File: config.mk
export PLATFORM = asap7
export DESIGN_NAME = frame_buffer
export DESIGN_NICKNAME = d
export VERILOG_FILES = /design/src/rtl/frame_buffer_pkg.sv /design/src/rtl/frame_buffer_bank_mem.sv /design/src/rtl/frame_buffer.sv
export SDC_FILE = /design/constraint.sdc
export NUM_CORES = 2
export LEC_CHECK = 0
export ABC_CLOCK_PERIOD_IN_PS = 330
export BUFFER_PORTS_ARGS = -buffer_cell BUFx2_ASAP7_75t_R
export CORE_MARGIN = 2
export CORE_UTILIZATION = 35
export CORNER = TC
export DETAILED_ROUTE_END_ITERATION = 6
export PLACE_DENSITY = 0.61
export SETUP_SLACK_MARGIN = 2.0
export SYNTH_ARGS = -nofsm -noshare
export SYNTH_HDL_FRONTEND = slang
export SYNTH_SLANG_ARGS = --single-unit
File: constraint.sdc
# times in ps, capacitances in fF
create_clock -name clk -period 330 [get_ports clk]
set_input_delay 49.5 -clock clk [delete_from_list [all_inputs] [get_ports clk]]
set_output_delay 49.5 -clock clk [all_outputs]
set_load 3 [all_outputs]
File: src/rtl/frame_buffer_pkg.sv
// Shared definitions for the ping-pong frame buffer: default geometry and the
// read-side FSM encoding.
package frame_buffer_pkg;

    localparam int NDATA_DEF     = 128;
    localparam int WIDTH_DEF     = 8;
    localparam int NDATA_LOG_DEF = $clog2(NDATA_DEF);

    typedef enum logic {
        ST_IDLE   = 1'b0,
        ST_STREAM = 1'b1
    } rd_state_e;

endpackage

File: src/rtl/frame_buffer_bank_mem.sv
// Two-bank sample store: one synchronous write port and one combinational
// read port. Contents are never reset.
module frame_bank_mem
    import frame_buffer_pkg::*;
#(
    parameter int NDATA     = NDATA_DEF,
    parameter int WIDTH     = WIDTH_DEF,
    parameter int NDATA_LOG = $clog2(NDATA)
) (
    input  logic                 clk_i,
    input  logic                 we_i,
    input  logic                 wbank_i,
    input  logic [NDATA_LOG-1:0] waddr_i,
    input  logic [WIDTH-1:0]     wdata_i,
    input  logic                 rbank_i,
    input  logic [NDATA_LOG-1:0] raddr_i,
    output logic [WIDTH-1:0]     rdata_o
);

    logic [WIDTH-1:0] mem_q [2][NDATA];

    always_ff @(posedge clk_i) begin
        if (we_i) begin
            mem_q[wbank_i][waddr_i] <= wdata_i;
        end
    end

    assign rdata_o = mem_q[rbank_i][raddr_i];

endmodule

File: src/rtl/frame_buffer.sv
// Ping-pong frame buffer: the counter writes samples by index into one bank
// while the other bank streams out in index order over valid/ready.
module frame_buffer
    import frame_buffer_pkg::*;
#(
    parameter int NDATA = NDATA_DEF,
    parameter int WIDTH = WIDTH_DEF
) (
    input  logic                         clk,
    input  logic                         rst,
    input  logic [$clog2(NDATA)-1:0]     idx,
    input  logic [WIDTH-1:0]             din,
    input  logic                         din_vld,
    output logic                         cnt_hold,
    output logic [WIDTH-1:0]             dout,
    output logic [$clog2(NDATA)-1:0]     dout_idx,
    output logic                         dout_vld,
    input  logic                         dout_rdy,
    output logic                         dout_last
);

    localparam int NDATA_LOG = $clog2(NDATA);
    localparam logic [NDATA_LOG-1:0] LAST_IDX = NDATA_LOG'(NDATA - 1);

    logic [1:0]           full_q, full_d;
    logic                 wbank_q, wbank_d;
    logic                 rbank_q, rbank_d;
    logic [NDATA_LOG-1:0] rptr_q, rptr_d;
    rd_state_e            state_q, state_d;
    logic [WIDTH-1:0]     dout_q, dout_d;
    logic [NDATA_LOG-1:0] dout_idx_q, dout_idx_d;
    logic                 dout_last_q, dout_last_d;
    logic                 dout_vld_q, dout_vld_d;

    logic                 wr_en;
    logic                 reg_free;
    logic [WIDTH-1:0]     rd_data;

    // Output handshake: a word transfers on an edge where dout_vld & dout_rdy;
    // while dout_vld & !dout_rdy the registered word and its tags hold stable.
    assign reg_free = ~dout_vld_q | dout_rdy;
    assign wr_en    = din_vld & ~full_q[wbank_q];
    assign cnt_hold = full_q[0] & full_q[1];

    frame_bank_mem #(
        .NDATA     (NDATA),
        .WIDTH     (WIDTH),
        .NDATA_LOG (NDATA_LOG)
    ) u_mem (
        .clk_i   (clk),
        .we_i    (wr_en),
        .wbank_i (wbank_q),
        .waddr_i (idx),
        .wdata_i (din),
        .rbank_i (rbank_q),
        .raddr_i (rptr_q),
        .rdata_o (rd_data)
    );

    always_comb begin
        full_d      = full_q;
        wbank_d     = wbank_q;
        rbank_d     = rbank_q;
        rptr_d      = rptr_q;
        state_d     = state_q;
        dout_d      = dout_q;
        dout_idx_d  = dout_idx_q;
        dout_last_d = dout_last_q;
        dout_vld_d  = dout_vld_q;

        if (wr_en && (idx == LAST_IDX)) begin
            full_d[wbank_q] = 1'b1;
            wbank_d         = ~wbank_q;
        end

        if (reg_free) begin
            dout_vld_d = 1'b0;
        end

        case (state_q)
            ST_IDLE: begin
                if (full_q[rbank_q]) begin
                    state_d = ST_STREAM;
                    rptr_d  = '0;
                end
            end
            ST_STREAM: begin
                if (reg_free) begin
                    dout_d      = rd_data;
                    dout_idx_d  = rptr_q;
                    dout_last_d = (rptr_q == LAST_IDX);
                    dout_vld_d  = 1'b1;
                    // The last word is already in the register, so the bank can be
                    // handed back to the writer on this same edge.
                    if (rptr_q == LAST_IDX) begin
                        full_d[rbank_q] = 1'b0;
                        rbank_d         = ~rbank_q;
                        rptr_d          = '0;
                        state_d         = full_q[~rbank_q] ? ST_STREAM : ST_IDLE;
                    end else begin
                        rptr_d = rptr_q + 1'b1;
                    end
                end
            end
            default: state_d = ST_IDLE;
        endcase
    end

    always_ff @(posedge clk) begin
        if (rst) begin
            full_q      <= '0;
            wbank_q     <= 1'b0;
            rbank_q     <= 1'b0;
            rptr_q      <= '0;
            state_q     <= ST_IDLE;
            dout_q      <= '0;
            dout_idx_q  <= '0;
            dout_last_q <= 1'b0;
            dout_vld_q  <= 1'b0;
        end else begin
            full_q      <= full_d;
            wbank_q     <= wbank_d;
            rbank_q     <= rbank_d;
            rptr_q      <= rptr_d;
            state_q     <= state_d;
            dout_q      <= dout_d;
            dout_idx_q  <= dout_idx_d;
            dout_last_q <= dout_last_d;
            dout_vld_q  <= dout_vld_d;
        end
    end

    assign dout      = dout_q;
    assign dout_idx  = dout_idx_q;
    assign dout_last = dout_last_q;
    assign dout_vld  = dout_vld_q;

endmodule

==> results.md <==
* Max Clock Freq at 2220 MHz
* Max-cap violation count at 0
* Net count after synthesis at 11063
* Setup TNS at -15470 ps
* Internal power at 0.0141 W
* Reg2Reg Depth at 8
* Worst path top cell family by delay: compound AO/OA/AOI/OAI gates
* Min-delay src: din[2]
* Crit path cell chain: BUFx6f, BUFx12f, OA211x2, OA21x2, OR5x1, AO32x1, AND3x1, OA31x2
* Pin count of the biggest net entering global routing at 79
* Worst-path clk slew at 18 ps
* Peak VDD IR at 7.07 mV
* Fin crit share at 1.36
* Share of layout cells above drive strength 1 at 0.277
* Tightest hold margin at 30.3 ps
* Routed Antenna Nets at 0
* Initial DRT Pass Iterations at 5
* Remaining DRCs at 0
* Seq pwr share at 0.476
* Power after layout at 0.0183 W
* PwrDens at 11600 nW/um^2
* Crit path time final at 450 ps
* Die Y at 67.8 um
* Post-synthesis sequential area ratio at 0.425
* CTS max path bufs at 4
* Worst Hold Class: input pin to register
* Sw Share at 0.231
* Via count at 99501
* CTS root buffer: BUFx16f
* CORE AREA at 4040 um^2
* Flops & latches, synth at 2078
* Fillers at 17613
* Gate power share at 0.133
* R2R setup slack at -120 ps
* Gp weighted congestion at 0.574
* Initial Util at 0.353
* Final worst slack at -120 ps
* Post-synth top area share at 0.425
* Die area at 4600 um^2
* Final setup viols at 1550
* Area grow syn2layout at 10.7%
* Actual slew at the worst max-slew pin at 238 ps
* Status: finished, violations left
* Arrival time at the worst endpoint at 570 ps
* Worst path bufs/invs at 2
* Sw power at 0.00423 W
* Leakage power at 1690 nW
* Slowest cell delay on critical path at 82 ps
* Ports at 37
* Hold depth at 5
* Critical path endpoint category: register
* Hold Path End: u_mem.mem_q[1][690]
* Crit path required time at 450 ps
* Yosys warning total at 1
* Ant. Diodes at 0
* Post-Layout Inst Area at 1580 um^2
* Layout Nets at 11137
* Worst R2R Start: rptr_q[0]
* Vias in the first global route at 85262
* Grt total ovfl at 0
* Clock power frac at 0.391
* RSZ-0062 raised after global routing: yes
* Detailed Place HPWL at 24200 um
* Wire per inst at 3.23 um
* Critical path peak fanout at 49
* Num CTS Buffers at 119
* Clk sinks at 2078
* Total Routing Usage GR at 0.0944
* Chip Width at 67.8 um
* DP Worst Slack at -98.6 ps
* CTS tree: done
* Top cells by area, synth: DFFHQNx1 (43%), AO21x1 (13%), NOR2x1 (13%), OA211x2 (5.4%), NAND2x1 (4.7%)
* Yosys top cell by area: DFFHQNx1
* Reg2reg end: dout[2]
* Rows at 235
* Slowest cell on crit path: DFFHQNx3
* Failing checks: setup timing
* Synth cell types at 39
* Placed instance area at 1450 um^2
* Worst setup path class: register to register
* DR vias/cell at 8.35
* WL final at 38500 um
* Clock Skew at 15.0 ps
* Mapped Area at 1430 um^2
* Post-Synthesis Cells at 11044
* Syn Area/Cell at 0.129 um^2
* Skew-Pair Late Insertion Delay at 130 ps
* IO Port Bufs at 36
* Initial DRC count at 2553
* Slew Limit Fails at 0
* Total number of H-tree levels at 3
* First-pass GRT wire length at 53800 um
* CP Launch Type: register
* Worst slew margin at 0.257
* Final hold viol count at 0
[kinds of logic (layout without fill, tap and decap cells)]
kind of cell,count (synthesis),count (layout),synth area share
buf+inv,1702,1814,0.0819
xor+xnor,1,1,0.000113
compound gates,3697,3697,0.268
simple gates,3566,3621,0.225
flops,2078,2078,0.425
[how the worst max path moves through the flow]
stage                          from  endpoint  slack (ps)  cells after the start
after global routing      rptr_q[0]   dout[5]        -120                      8
final                     rptr_q[0]   dout[2]        -120                      8
after global placement     register   dout[5]        -100                      9
after CTS                  register   dout[5]        -102                      9
after detailed placement   register   dout[7]         -99                     10
after floorplan            register   dout[5]         -17                     10
[registers in the layout, summed over array words and instances (netlist names), named ones only]
register,cells
rptr_q,7
u_mem.mem_q,2048
wbank_q,1
state_q,1
dout_last,1
full_q,2
dout_vld,1
dout,8
rbank_q,1
dout_idx,7
[cells in the final DEF (no fill, tap or decap), types with 34 or more instances in the layout]
cell type  count
AND2x2        46
AND2x4       129
AND2x6        50
AND3x1        68
AO21x1      2083
AO221x1      154
BUFx10        40
BUFx12f       93
BUFx2         82
BUFx24       130
BUFx3        338
BUFx4f        60
BUFx6f       335
DFFHQNx1    2073
INVx1        687
NAND2x1      759
NOR2x1      1823
NOR2x2       306
OA211x2      655
OA21x2       293
OA221x2       66
OA33x2        34
OAI21x1      333
OR2x2        323
[through the flow]
stage / utilization / instances
2_1_floorplan: - / 11044
3_3_place_gp: 0.357 / 11443
3_5_place_dp: 0.357 / 11443
4_1_cts: 0.383 / 11830
5_1_grt: 0.390 / 11918
6_report: 0.390 / 11918
[tightest hold or removal path, cell delays in order]
cell	delay, ps
BUFx2	15
BUFx2	18
BUFx6f	18
BUFx10	32
AO21x1	32
[power groups by stage]
| stage | Sequential [W] | Clock, W | Combinational (W) |
|---|---|---|---|
| detailed placement | 0.00895 | 0 | 0.00233 |
| finish | 0.00872 | 0.00716 | 0.00244 |
| global route | 0.00874 | 0.00738 | 0.00254 |
| global placement | 0.00894 | 0 | 0.00231 |
| floorplan | 0.00891 | 0 | 0.00198 |
| CTS | 0.00871 | 0.00717 | 0.00237 |
[cell usage after synthesis]
cell type  number
AO21x1       2083
NOR2x1       2082
DFFHQNx1     2078
NAND2x1       762
BUFx2         690
INVx1         689
OA211x2       655
OAI21x1       333
OR2x2         324
OA21x2        293
BUFx3         186
AO221x1       154
AND2x4         95
AND3x1         90
AND2x2         84
BUFx6f         78
OA221x2        66
BUFx4f         43
NOR2x2         40
OA33x2         34
OR5x1          34
AO33x2         24
OR3x1          24
OR4x1          22
AO22x1         18
AO32x1         18
BUFx12f        13
AND4x1          8
OA31x2          8
AOI21x1         6
OAI22x1         2
AND5x1          1
AO21x2          1
AOI221x1        1
INVx2           1
INVx3           1
INVx4           1
OA22x2          1
XNOR2x2         1
[per-layer routing]
metal  up-vias  wire, um  GRT usage
M1       37037         -          -
M2       55977     14600      0.224
M3        6037     18800      0.196
M4         434      4430     0.0260
M5          10       610     0.0110
M6           6         3          0
M7           -        16          0
[timing repair]
item                                    in CTS  in global routing
gates cloned                                71                 46
setup buffers                               62                 50
hold buffers                                41                  0
endpoints found under the setup margin    1270               1973
pin swaps                                   43                 65
gates resized for setup                    323                388
endpoints found under the hold margin      852                  0
[cell type report]
class / count / area [um^2] / area share
timing repair inverter: 1 / 0.117 / 0.0000739
sequential: 2078 / 606 / 0.384
multi-input combinational: 7319 / 732 / 0.464
timing repair buffer: 907 / 121 / 0.0766
clock buffer: 189 / 64.9 / 0.0411
tap: 707 / 20.6 / 0.0131
clock inverter: 25 / 2.39 / 0.00152
inverter: 692 / 30.8 / 0.0195
Power figures use the tool's default switching activity.
